## config.mk

```make
export PLATFORM = ihp-sg13g2
export DESIGN_NAME = fan_cfg_tx
export DESIGN_NICKNAME = d
export VERILOG_FILES = /design/src/rtl/fan_cfg_tx.sv
export SDC_FILE = /design/constraint.sdc
export NUM_CORES = 1
export LEC_CHECK = 0
export BUFFER_PORTS_ARGS = -buffer_cell sg13g2_buf_2
export CAP_MARGIN = 20
export CORE_ASPECT_RATIO = 1.75
export CORE_MARGIN = 20
export CORE_UTILIZATION = 30
export DETAILED_ROUTE_END_ITERATION = 6
export GPL_ROUTABILITY_DRIVEN = 0
export PLACE_DENSITY = 0.46
export SKIP_CTS_REPAIR_TIMING = 1
export SKIP_LAST_GASP = 1
export SYNTH_ARGS = -nofsm -noshare
export SYNTH_HDL_FRONTEND = slang
export SYNTH_SLANG_ARGS = --single-unit
```

## constraint.sdc

```tcl
create_clock -name clk -period 2.8 [get_ports clk]
set_input_delay 0.14 -clock clk [delete_from_list [all_inputs] [get_ports clk]]
set_output_delay 0.14 -clock clk [all_outputs]
set_load 0.02 [all_outputs]
```

## src/rtl/fan_cfg_tx.sv

```systemverilog
// Byte transmitter feeding the fan controller: a small FIFO of {cfg, byte}
// entries drained by an IDLE/STROBE/GAP sequencer that paces one-clock strobes.
module fan_cfg_tx #(
    parameter int GAP_CYCLES = 1,
    parameter int FIFO_DEPTH = 4
) (
    input  logic       clk,
    input  logic       rst_n,
    input  logic       tx_valid,
    input  logic       tx_is_cfg,
    input  logic [7:0] tx_data,
    output logic       tx_ready,
    output logic [7:0] data_out,
    output logic       data_valid,
    output logic       config_enable,
    output logic       busy
);

    localparam int AW = (FIFO_DEPTH > 1) ? $clog2(FIFO_DEPTH) : 1;
    localparam logic [AW:0]   FULL_CNT = (AW + 1)'(FIFO_DEPTH);
    localparam logic [AW:0]   CNT_ONE  = (AW + 1)'(1);
    localparam logic [AW-1:0] PTR_ONE  = AW'(1);
    localparam logic [3:0]    GAP_LAST = 4'(GAP_CYCLES - 1);

    typedef enum logic [1:0] {
        IDLE,
        STROBE,
        GAP
    } state_t;

    state_t          state;
    logic [8:0]      mem [FIFO_DEPTH];
    logic [AW-1:0]   wr_ptr;
    logic [AW-1:0]   rd_ptr;
    logic [AW:0]     count;
    logic [AW:0]     count_nxt;
    logic [3:0]      gap_cnt;
    logic            push;
    logic            pop;

    assign tx_ready = (count != FULL_CNT);
    assign push     = tx_valid && tx_ready;
    assign pop      = (state == IDLE) && (count != '0);

    always_comb begin
        count_nxt = count;
        if (push && !pop)
            count_nxt = count + CNT_ONE;
        else if (pop && !push)
            count_nxt = count - CNT_ONE;
    end

    always_ff @(posedge clk) begin
        if (push)
            mem[wr_ptr] <= {tx_is_cfg, tx_data};
    end

    // busy is computed from the post-edge state and count so it can stay registered.
    always_ff @(posedge clk or negedge rst_n) begin
        if (!rst_n) begin
            state         <= IDLE;
            wr_ptr        <= '0;
            rd_ptr        <= '0;
            count         <= '0;
            gap_cnt       <= '0;
            data_out      <= '0;
            data_valid    <= 1'b0;
            config_enable <= 1'b0;
            busy          <= 1'b0;
        end else begin
            count <= count_nxt;
            if (push)
                wr_ptr <= wr_ptr + PTR_ONE;

            case (state)
                IDLE: begin
                    if (pop) begin
                        rd_ptr        <= rd_ptr + PTR_ONE;
                        data_out      <= mem[rd_ptr][7:0];
                        config_enable <= mem[rd_ptr][8];
                        data_valid    <= 1'b1;
                        busy          <= 1'b1;
                        state         <= STROBE;
                    end else begin
                        config_enable <= 1'b0;
                        data_valid    <= 1'b0;
                        busy          <= (count_nxt != '0);
                    end
                end
                STROBE: begin
                    data_valid <= 1'b0;
                    gap_cnt    <= '0;
                    busy       <= 1'b1;
                    state      <= GAP;
                end
                GAP: begin
                    gap_cnt <= gap_cnt + 4'd1;
                    if (gap_cnt == GAP_LAST) begin
                        config_enable <= 1'b0;
                        busy          <= (count_nxt != '0);
                        state         <= IDLE;
                    end else begin
                        busy <= 1'b1;
                    end
                end
                default: begin
                    data_valid    <= 1'b0;
                    config_enable <= 1'b0;
                    busy          <= (count_nxt != '0);
                    state         <= IDLE;
                end
            endcase
        end
    end

endmodule
```

# Yosys cells after proc, flatten, opt, wreduce, memory -nomap -nowiden
# Memories as Yosys holds them, arrays and structs flattened.
# Cells that the tools add are included.
# classes
reduce_logical	14
muxes	16
n_bitwise	1
n_eq_ne	5
n_addsub	5
# ops
op	count
$pmux 4 s2	1
$mux 1	7
$mux 3	2
$pmux 1 s3	2
$pmux 2 s3	1
$reduce_and 2->1	3
$reduce_bool 3->1	2
$add 2x1->2 const B	2
$add 4x1->4 const B	1
$logic_and 1x1->1	4
$logic_not 4->1	1
$mux 2	2
$ne 2x2->1 const B	2
$add 3x1->3 const B	1
$ne 3x3->1 const B	1
$sub 3x1->3 const B	1
$eq 2x1->1 const B	1
$eq 2x2->1 const B	1
$logic_not 1->1	2
$logic_not 2->1	1
$pmux 1 s2	1
$reduce_bool 2->1	1
$not 1->1	1
# word_totals
ram_bits	36
wordCells	51
inputBits	12
ff_bits	24
n_memories	1
# memory_table
memory	depth	word_bits	read_ports	rd_ports_with_merged_regs	write_ports	line_no	source
mem	4	9	1	0	1	32	logic [8:0] mem [FIFO_DEPTH];

# Logic depth before layout (Yosys ltp)
# Gate-level depths: netlist of the first run.
# depth
word_depth	9
mapped_depth	7
mapped_depth_nobuf	4

# Worst setup path before layout of the first run
# No wires, ideal clock.
# synth_path
path_type	register to register
start	register count[0]
end	memory mem[3][0]
stages_incl_launch_ff	7
slack_ns	1.850
t_arrival_ns	0.828
synth_period_minus_slack_ns	0.950
n_path_buf	2
path_cell_list	dfrbpq_1 -> buf_8 -> nor2_2 -> nand2_2 -> and4_1 -> buf_4 -> mux2_1
# synth_via
elab_chain_cells	4
# synth_rtl
item	line_no	source
from (decl)	35	logic [AW:0] count;
from (signal assigned)	71	count <= count_nxt;
$ne 3x3->1	41	assign tx_ready = (count != FULL_CNT);
named net tx_ready	12	output logic tx_ready,
$logic_and 1x1->1	42	assign push = tx_valid && tx_ready;
$mux 1	54	if (push)
$mux 1 (implied by the code)	55	mem[wr_ptr] <= {tx_is_cfg, tx_data};
to (decl)	32	
# The timed path passes the listed nets, and every way through them passes these cells.

# Worst setup path after layout of the first run
# layout_path
start	register count[0]
end	memory mem[3][0]
# layout_via
elab_chain_cells	4
# layout_rtl
item	line_no
$ne 3x3->1	41
$logic_and 1x1->1	42
$mux 1	54
$mux 1 (implied by the code)	55
# No other way between the ends.

==> results of run 1 <==
critical path, stage by stage (launching register included):
cell and delay [ns]:
dfrbpq_1 0.18, buf_1 0.15, nor2_2 0.07, nand2_2 0.08, and4_1 0.31, buf_1 0.25
mux2_1 0.21
cells by family after synthesis:
group / Yosys count / share of synthesized area [%]
AOI/OAI and AO/OA: 13 / 2.44
xor gates and xnor gates: 5 / 1.48
buffers and inverters: 17 / 3.84
DFF: 60 / 59.9
muxes: 55 / 24.1
other: 1 / 0.148
and+or+nand+nor: 41 / 8.10
power groups by stage:
stage               logic [mW]  clock network, mW  registers, mW
finish                   0.915               1.18           1.94
global route              1.01               1.24           1.99
CTS                      0.937               1.20           1.95
floorplan                0.776                  0           1.92
global placement         0.931                  0           1.96
detailed placement       0.936                  0           1.96
area by class of cell:
class | count | area (µm²)
clock inverters | 4 | 21.8
multi-input cells | 114 | 1770
tie cells | 36 | 261
inverters | 6 | 32.7
repair buffers | 38 | 319
flip-flops and latches | 60 | 2940
fillers | 985 | 9950
clock buffers | 17 | 749
per-layer routing:
metal | track usage [%] | part of all wire, %
Metal3 | 6.40 | 40
Metal4 | 0 | 2.2
Metal5 | 0 | 0
Metal2 | 11.3 | 57
cell usage after synthesis:
library cell  count  area share, %
and2_1            2           0.37
inv_1             6           0.67
tiehi             1           0.15
a21oi_1           4           0.74
buf_4             3           0.89
nand2_1           5           0.74
buf_2             3           0.55
dfrbpq_1         60             60
and4_2            1           0.33
mux2_2            3            1.2
nor4_1            1           0.22
xor2_1            1           0.30
nor3_2            1           0.33
nor2b_1           2           0.37
and4_1            2           0.59
nor3_1            5           0.92
xnor2_1           4            1.2
nor2_2            2           0.44
and3_1            1           0.26
nand3_1           7            1.3
nand2b_1          6            1.1
mux2_1           43             16
a22oi_1           1           0.22
nor2_1            2           0.30
buf_1             2           0.30
buf_8             3            1.4
mux4_1            9            7.0
nand4_1           1           0.22
o21ai_1           8            1.5
or2_1             2           0.37
nand2_2           1           0.22
flip-flops by register name, summed over array words and instances, names as in the netlist:
signal and cells:
data_out 8, data_valid 1, rd_ptr 2, state 2, gap_cnt 4, mem 36
wr_ptr 2, config_enable 1, busy 1, count 3
through the flow:
stage          worst slack, ns  area [µm²]  hold slack [ns]
6_report                  1.44        6100           0.0640
3_5_place_dp              1.42        5330            0.303
3_3_place_gp              1.43        5330            0.305
5_1_grt                   1.28        6100           0.0469
2_1_floorplan             1.85        5160            0.237
4_1_cts                   1.40        6100           0.0472
cells in the final DEF, fill, tap and decap left out, drive strengths merged, types with 2 or more instances in the layout:
cell	n
a21oi	4
and2	2
and4	3
buf	55
dfrbpq	60
inv	10
mux2	46
mux4	9
nand2	6
nand2b	6
nand3	7
nor2	4
nor2b	2
nor3	6
o21ai	8
or2	2
tiehi	36
xnor2	4
worst min path at each step:
stage / startpoint / end / slack, ns / cells after the start
final: tx_data[7] / mem[2][7]$_DFFE_PP_ / 0.06 / 2
after global routing: tx_data[1] / mem[1][1]$_DFFE_PP_ / 0.05 / 2
after CTS: tx_data[4] / mem[1][4]$_DFFE_PP_ / 0.05 / 2
after detailed placement: data_valid$_DFFE_PN0N_ / data_valid$_DFFE_PN0N_ / 0.30 / 2
after global placement: wr_ptr[1]$_DFFE_PN0P_ / wr_ptr[1]$_DFFE_PN0P_ / 0.30 / 1
after floorplan: rst_n / busy$_DFF_PN0_ / 0.24 / 0
==> flow_summary.ini, run 1 <==
[placed_design]
place_inst = 254
io_buffers = 23
dp_hpwl_um = 5960

[cts]
cts_max_level = 4
clock_latency_ns = 0.29
cts_root_buffer = buf_8
cts.sinks = 60
numCtsBuffers = 17
cts_tree = built
clockBufferDepth = 2
path_clk_slew_ns = 0.03

[synth]
synthCells = 192
syn_area_um2 = 4910
yosysSeqAreaShare_pct = 59.9
postSynthAreaPerCell_um2 = 25.6
synth_cell_types = 31
ys_ff_latch = 60
synth_warnings = 1

[drt]
drt_iter0_drc = 57
routed-wl-metal3_um = 3220
ant_nets = 0
vias = 1586
wl_metal2_um = 4580
wire_per_inst_um = 29.0
drc = 0
wirelength_um = 7970
dr.pass1.iters = 4
viasPerCell = 5.77
metal4_length_um = 172

[power]
p_sw_share_pct = 21.3
power_mw = 4.03
p_clk_share_pct = 29.2
irDropWorstVdd_mv = 7.70
power_density_nw_per_um2 = 661
power_frac_comb_pct = 22.7
p_int_mw = 3.17
pwr-share-seq_pct = 48.2
leakagePower_nw = 665
p_switching_uw = 858

[sta]
setup_violations = 0
finalSetupTns_ns = 0
fin_crit_sh_pct = 48.6
finalMaxSlewViolations = 0
tightest_slew_ns = 0.376
finalHoldViolations = 0
finClkSkew_ns = 0.00650
drv_fanout = 1
rsz0062_at_grt = no
clock.fmax_mhz = 735
slew_headroom_pct = 85.0
finalCriticalPeriod_ns = 1.36

[die]
rows = 44
initial_utilization_pct = 30.6
num_io_pins = 24
tapCellCount = 0
die_y_um = 209
die_w_um = 137
coreArea_um2 = 16000
die-area_um2 = 28600

[grt]
grt_pass1_wl_um = 12500
antenna_found_initial = 0
grt_pass1_vias = 1768
grt_overflow_total = 0
track_usage_pct = 4.33
grt_max_degree = 17

[finish]
fin_nets = 285
synthToLayoutAreaGrowth_pct = 24.2
finish.utilization_pct = 38.0
drive_gt1_share_pct = 17.8
antenna_cells = 0
instances_no_fill = 275

[worst_setup_path]
crit_path_end_kind = register
r2r_start = count[0]$_DFF_PN0_
worstSetupStartpointType = register
r2r-end = mem[3][0]$_DFFE_PP_
arrival_ns = 1.53
crit_path_start = count[0]$_DFF_PN0_
path_class = register to register
crit_path_end = mem[3][0]$_DFFE_PP_
rr_worst_depth = 6
crit_required_ns = 2.97
rrSetupSlack_ns = 1.44
worstPathMaxFanout = 8

[job]
max_cap_viol_count = 0

[outcome]
status = finished, violations left
violations = fanout limit

[min_path]
min_path_type = primary input to register
No activity file was read; power rests on OpenSTA's default activity.
==> run 2, diff against run 1 <==
==> constraint.sdc (replaced) <==
create_clock -name clk -period 1.4 [get_ports clk]
set_input_delay 0.07 -clock clk [delete_from_list [all_inputs] [get_ports clk]]
set_output_delay 0.07 -clock clk [all_outputs]
set_load 0.02 [all_outputs]
==> flow_summary.ini, run 2 (synthesis gave the netlist of run 1 again) <==
[outcome]
status = finished, violations left
violations = fanout limit

[die]
die-area_um2 = 28600
num_io_pins = 24
coreArea_um2 = 16000
initial_utilization_pct = 30.6
rows = 44
die_w_um = 137
tapCellCount = 0
die_y_um = 209

[grt]
grt_pass1_wl_um = 12700
grt_pass1_vias = 1788
grt_max_degree = 17
grt_overflow_total = 0
track_usage_pct = 4.33
antenna_found_initial = 0

[cts]
path_clk_slew_ns = 0.03
numCtsBuffers = 17
clock_latency_ns = 0.29
clockBufferDepth = 2
cts_max_level = 4
cts_root_buffer = buf_8
cts_tree = built
cts.sinks = 60

[sta]
fin_crit_sh_pct = 80.0
rsz0062_at_grt = no
finClkSkew_ns = 0.00338
finalHoldViolations = 0
finalMaxSlewViolations = 0
finalCriticalPeriod_ns = 1.12
tightest_slew_ns = 0.241
hold-worst-slack_ns = 0.0100
slew_headroom_pct = 90.4
setup_violations = 0
drv_fanout = 1
finalSetupTns_ns = 0
clock.fmax_mhz = 893

[min_path]
hp-start = tx_data[6]
hold_path_depth = 2
min_path_type = primary input to register

[finish]
final_common_cell = dfrbpq_1
synthToLayoutAreaGrowth_pct = 27.9
top_register = mem
antenna_cells = 0
largest_reg_flops = 36
drive_gt1_share_pct = 17.8
reg_top3 = mem: 36 flops, data_out: 8 flops, gap_cnt: 4 flops
fin_nets = 297
layout_common_cells = dfrbpq_1, mux2_1, tiehi, buf_2, buf_16

[placed_design]
io_buffers = 23
dp_hpwl_um = 6170

[power]
leakagePower_nw = 660
power_mw = 8.11
irDropWorstVdd_mv = 5.42
power_density_nw_per_um2 = 1290

[drt]
viasPerCell = 5.70
wirelength_um = 8130
drc = 0
vias = 1637
wire_per_inst_um = 28.3
dr.pass1.iters = 4
ant_nets = 0
drt_iter0_drc = 59

[worst_setup_path]
crit_path_end_kind = register
crit_path_start = state[1]$_DFFE_PN0P_
path_class = register to register
rrSetupSlack_ns = 0.28
crit_required_ns = 1.56
arrival_ns = 1.28
r2r_start = state[1]$_DFFE_PN0P_
worstPathMaxFanout = 8
worstSetupStartpointType = register
rr_worst_depth = 5

[job]
max_cap_viol_count = 0
run 2: cell count changes in the layout (fill, tap and decap cells not counted), sizes merged:
cell / delta
buf: +3
dlygate4sd3: +9
run 2: final timing paths:
path	end
min in group asynchronous	state[1]$_DFFE_PN0P_
max in group asynchronous	data_out[1]$_DFFE_PN0P_
worst min-delay path	mem[1][6]$_DFFE_PP_
worst max-delay path	rd_ptr[1]$_DFFE_PN0P_
worst max register to register	rd_ptr[1]$_DFFE_PN0P_
worst min register to register	wr_ptr[1]$_DFFE_PN0P_
run 2: critical path, stage by stage, from the launching register on:
cell and delay [ns]:
dfrbpq_1 0.23, or2_1 0.19, nor2_2 0.16, buf_1 0.21, nand2_1 0.11, xnor2_1 0.10
run 2: cell type report:
type / instances / area, µm²
clock inverter: 4 / 21.8
sequential: 60 / 2940
inverter: 6 / 32.7
tie: 36 / 261
multi-input combinational: 114 / 1770
timing repair buffer: 50 / 503
clock buffer: 17 / 749
fill: 968 / 9770
run 2: report_power, final:
group	switching, mW	total (mW)	internal, mW
combinational	0.715	1.87	1.16
clock	0.625	2.34	1.71
sequential	0.395	3.90	3.51
total	1.74	8.11	6.38
run 2: metrics by stage:
stage	util, %	instances	worst slack, ns	area, µm²
3_3_place_gp	33.4	257	0.281	5360
2_1_floorplan	-	227	0.450	5160
4_1_cts	38.2	278	0.252	6130
5_1_grt	39.1	287	0.169	6280
6_report	39.1	287	0.281	6280
3_5_place_dp	33.4	257	0.256	5360
run 2: layer usage:
metal / GRT usage, % / routed length [µm] / up-vias
Metal1: - / - / 903
Metal2: 11.3 / 4940 / 715
Metal3: 6.40 / 3150 / 19
Metal4: 0 / 40 / 0
Metal5: 0 / 0 / -
==> run 3, diff against run 2 <==
--- a/config.mk
+++ b/config.mk
@@ -5,6 +5,7 @@
 export SDC_FILE = /design/constraint.sdc
 export NUM_CORES = 1
 export LEC_CHECK = 0
+export ABC_AREA = 1
 export BUFFER_PORTS_ARGS = -buffer_cell sg13g2_buf_2
 export CAP_MARGIN = 20
 export CORE_ASPECT_RATIO = 1.75
@@ -12,7 +13,7 @@
 export CORE_UTILIZATION = 30
 export DETAILED_ROUTE_END_ITERATION = 6
 export GPL_ROUTABILITY_DRIVEN = 0
-export PLACE_DENSITY = 0.46
+export PLACE_DENSITY = 0.47
 export SKIP_CTS_REPAIR_TIMING = 1
 export SKIP_LAST_GASP = 1
 export SYNTH_ARGS = -nofsm -noshare
==> constraint.sdc (replaced) <==
create_clock -name clk -period 1 [get_ports clk]
set_input_delay 0.05 -clock clk [delete_from_list [all_inputs] [get_ports clk]]
set_output_delay 0.05 -clock clk [all_outputs]
set_load 0.02 [all_outputs]
==> flow_summary.ini, run 3 <==
[placed_design]
dp_slack_ns = -0.00429
dp_hpwl_um = 6570
place_inst = 370
dpl_cell_area_um2 = 5650
io_buffers = 23

[job]
max_cap_viol_count = 0

[drt]
vias = 2099
wire_per_inst_um = 21.1
wirelength_um = 8530
drc = 0
routed-wl-metal3_um = 3560
dr.pass1.iters = 4
viasPerCell = 5.20
metal4_length_um = 36
drt_iter0_drc = 76
ant_nets = 0
wl_metal2_um = 4940

[finish]
final_common_cell = o21ai_1
finish.utilization_pct = 41.3
synthToLayoutAreaGrowth_pct = 32.7
instances_no_fill = 404
top_register = mem
fin_nets = 414
drive_gt1_share_pct = 20.8
layout_common_cells = o21ai_1, dfrbpq_1, nand2_1, inv_1, tiehi
fillers = 1026
reg_top3 = mem: 36 flops, data_out: 8 flops, gap_cnt: 4 flops
largest_reg_flops = 36
design_area_um2 = 6720
antenna_cells = 0

[worst_setup_path]
crit_path_end_kind = register
crit_path_start = count[0]$_DFF_PN0_
cpPeakStageDelay_ns = 0.18
crit_cells = 9
cpMostUsedCell = nand2_2
worstSetupStartpointType = register
rr_worst_depth = 9
worstPathCellList = nor2_2 > a21oi_2 > buf_2 > nand2_2 > nand2_2 > nand2_2 > nand2_2 > nor2b_1 > nand2_1
cpMaxStageDelayCell = dfrbpq_2
crit_required_ns = 1.17
arrival_ns = 1.12
crit_buf_inv = 1
r2r_start = count[0]$_DFF_PN0_
worstPathMaxFanout = 5
path_class = register to register
crit_family = simple AND/OR/NAND/NOR gates

[synth]
yosys_most_used_dff = dfrbpq_1
postSynthAreaPerCell_um2 = 17.3
syn_area_um2 = 5070
ys_ff_latch = 60
yosysMostFrequentCell = o21ai_1
synth_top_area_cell = dfrbpq_1
synth_top_area_share_pct = 58.0
synth_warnings = 1
synthTopCellsByArea = dfrbpq_1, o21ai_1, nand2_1
netlist_top_cells_count = o21ai_1, dfrbpq_1, nand2_1, inv_1, nor2_1
yosysSeqAreaShare_pct = 58.0
synth_cell_types = 24
synthCells = 293

[cts]
path_clk_slew_ns = 0.03
cts.sinks = 60
cts_max_level = 4
cts_root_buffer = buf_8
clockBufferDepth = 2
numCtsBuffers = 17
clock_latency_ns = 0.29
cts_tree = built

[grt]
grt_pass1_vias = 2196
grt_pass1_wl_um = 13700
grt_max_degree = 17
antenna_found_initial = 0
grt_overflow_total = 0
track_usage_pct = 4.39

[sta]
setup_violations = 0
rsz0062_at_grt = yes
finalHoldViolations = 2
drv_fanout = 1
slew_headroom_pct = 92.4
fin_crit_sh_pct = 95.0
clock.fmax_mhz = 1050
finalMaxSlewViolations = 0
finalCriticalPeriod_ns = 0.950
setup_ws_ns = 0.0500
tightest_slew_ns = 0.192
hold-worst-slack_ns = -0.00505
finalSetupTns_ns = 0
finClkSkew_ns = 0.00223

[die]
rows = 44
initial_utilization_pct = 31.1
die_y_um = 212
die_w_um = 138
num_io_pins = 24
tapCellCount = 0
die-area_um2 = 29300
coreArea_um2 = 16300

[power]
irDropWorstVdd_mv = 18.0
power_density_nw_per_um2 = 1710
leakagePower_nw = 640

[outcome]
status = finished, violations left
violations = hold timing, fanout limit

[min_path]
hold_path_depth = 3
min_path_type = primary input to register
hp-start = tx_data[3]
-- run 3: cell count changes after synthesis, moves of 3 or more --
cell / previous run / this run
mux4_1: 9 / 0
nand2_1: 5 / 47
nand2b_1: 6 / 1
mux2_1: 43 / 8
inv_1: 6 / 33
nor2_1: 2 / 18
nor3_1: 5 / 1
a21oi_1: 4 / 13
o21ai_1: 8 / 65
mux2_2: 3 / 0
nand2_2: 1 / 11
-- run 3: where the power goes --
| group | internal [mW] | switching (mW) |
|---|---|---|
| clock network | 2.40 | 0.873 |
| logic | 1.46 | 1.61 |
| registers | 4.78 | 0.360 |
-- run 3: layer usage --
layer   up-vias  track usage, %  share of wire, %
Metal1     1190               -                 -
Metal4        0               0              0.42
Metal2      897            11.4                58
Metal5        -               0                 0
Metal3       12            6.73                42
-- run 3: worst reg2reg max path: cells and delay by family, from the launching register on --
family	cells	stage delay, ns
AOI/OAI and AO/OA	1	0.12
and+or+nand+nor	7	0.42
buffers and inverters	1	0.11
DFF	1	0.18
-- run 3: worst paths after layout --
path                                           end  slack (ns)
setup reg to reg                    busy$_DFF_PN0_        0.05
min in group asynchronous   gap_cnt[0]$_DFFE_PN0P_        0.36
hold / removal                 mem[2][3]$_DFFE_PP_      -0.005
setup / recovery                    busy$_DFF_PN0_        0.05
max in group asynchronous  data_out[6]$_DFFE_PN0P_        0.38
hold reg to reg                mem[2][8]$_DFFE_PP_        0.28
-- run 3: cell type report --
type | instances | area (µm²) | share of cell area, %
Clock buffer | 17 | 749 | 11.2
Clock inverter | 4 | 21.8 | 0.324
Inverter | 33 | 180 | 2.67
Multi-Input combinational cell | 186 | 1720 | 25.6
Sequential cell | 60 | 2940 | 43.8
Tie cell | 36 | 261 | 3.89
Timing Repair Buffer | 68 | 844 | 12.6
-- run 3: per-stage QoR --
stage / hold slack (ns) / power (mW)
floorplan: 0.147 / 7.13
global placement: 0.272 / 7.98
detailed placement: 0.274 / 8.04
CTS: -0.0391 / 11.4
global route: 0.00621 / 12.1
finish: -0.00505 / 11.5
-- run 3: logic make-up (layout without fill, tap and decap cells) --
family | after synthesis | count (layout) | synth area share (%)
xor gates and xnor gates | 3 | 3 | 0.860
AOI/OAI and AO/OA | 82 | 82 | 15.0
DFF | 60 | 60 | 58.0
other | 1 | 36 | 0.143
buffers and inverters | 46 | 122 | 8.13
muxes | 8 | 8 | 2.87
and+or+nand+nor | 93 | 93 | 14.9
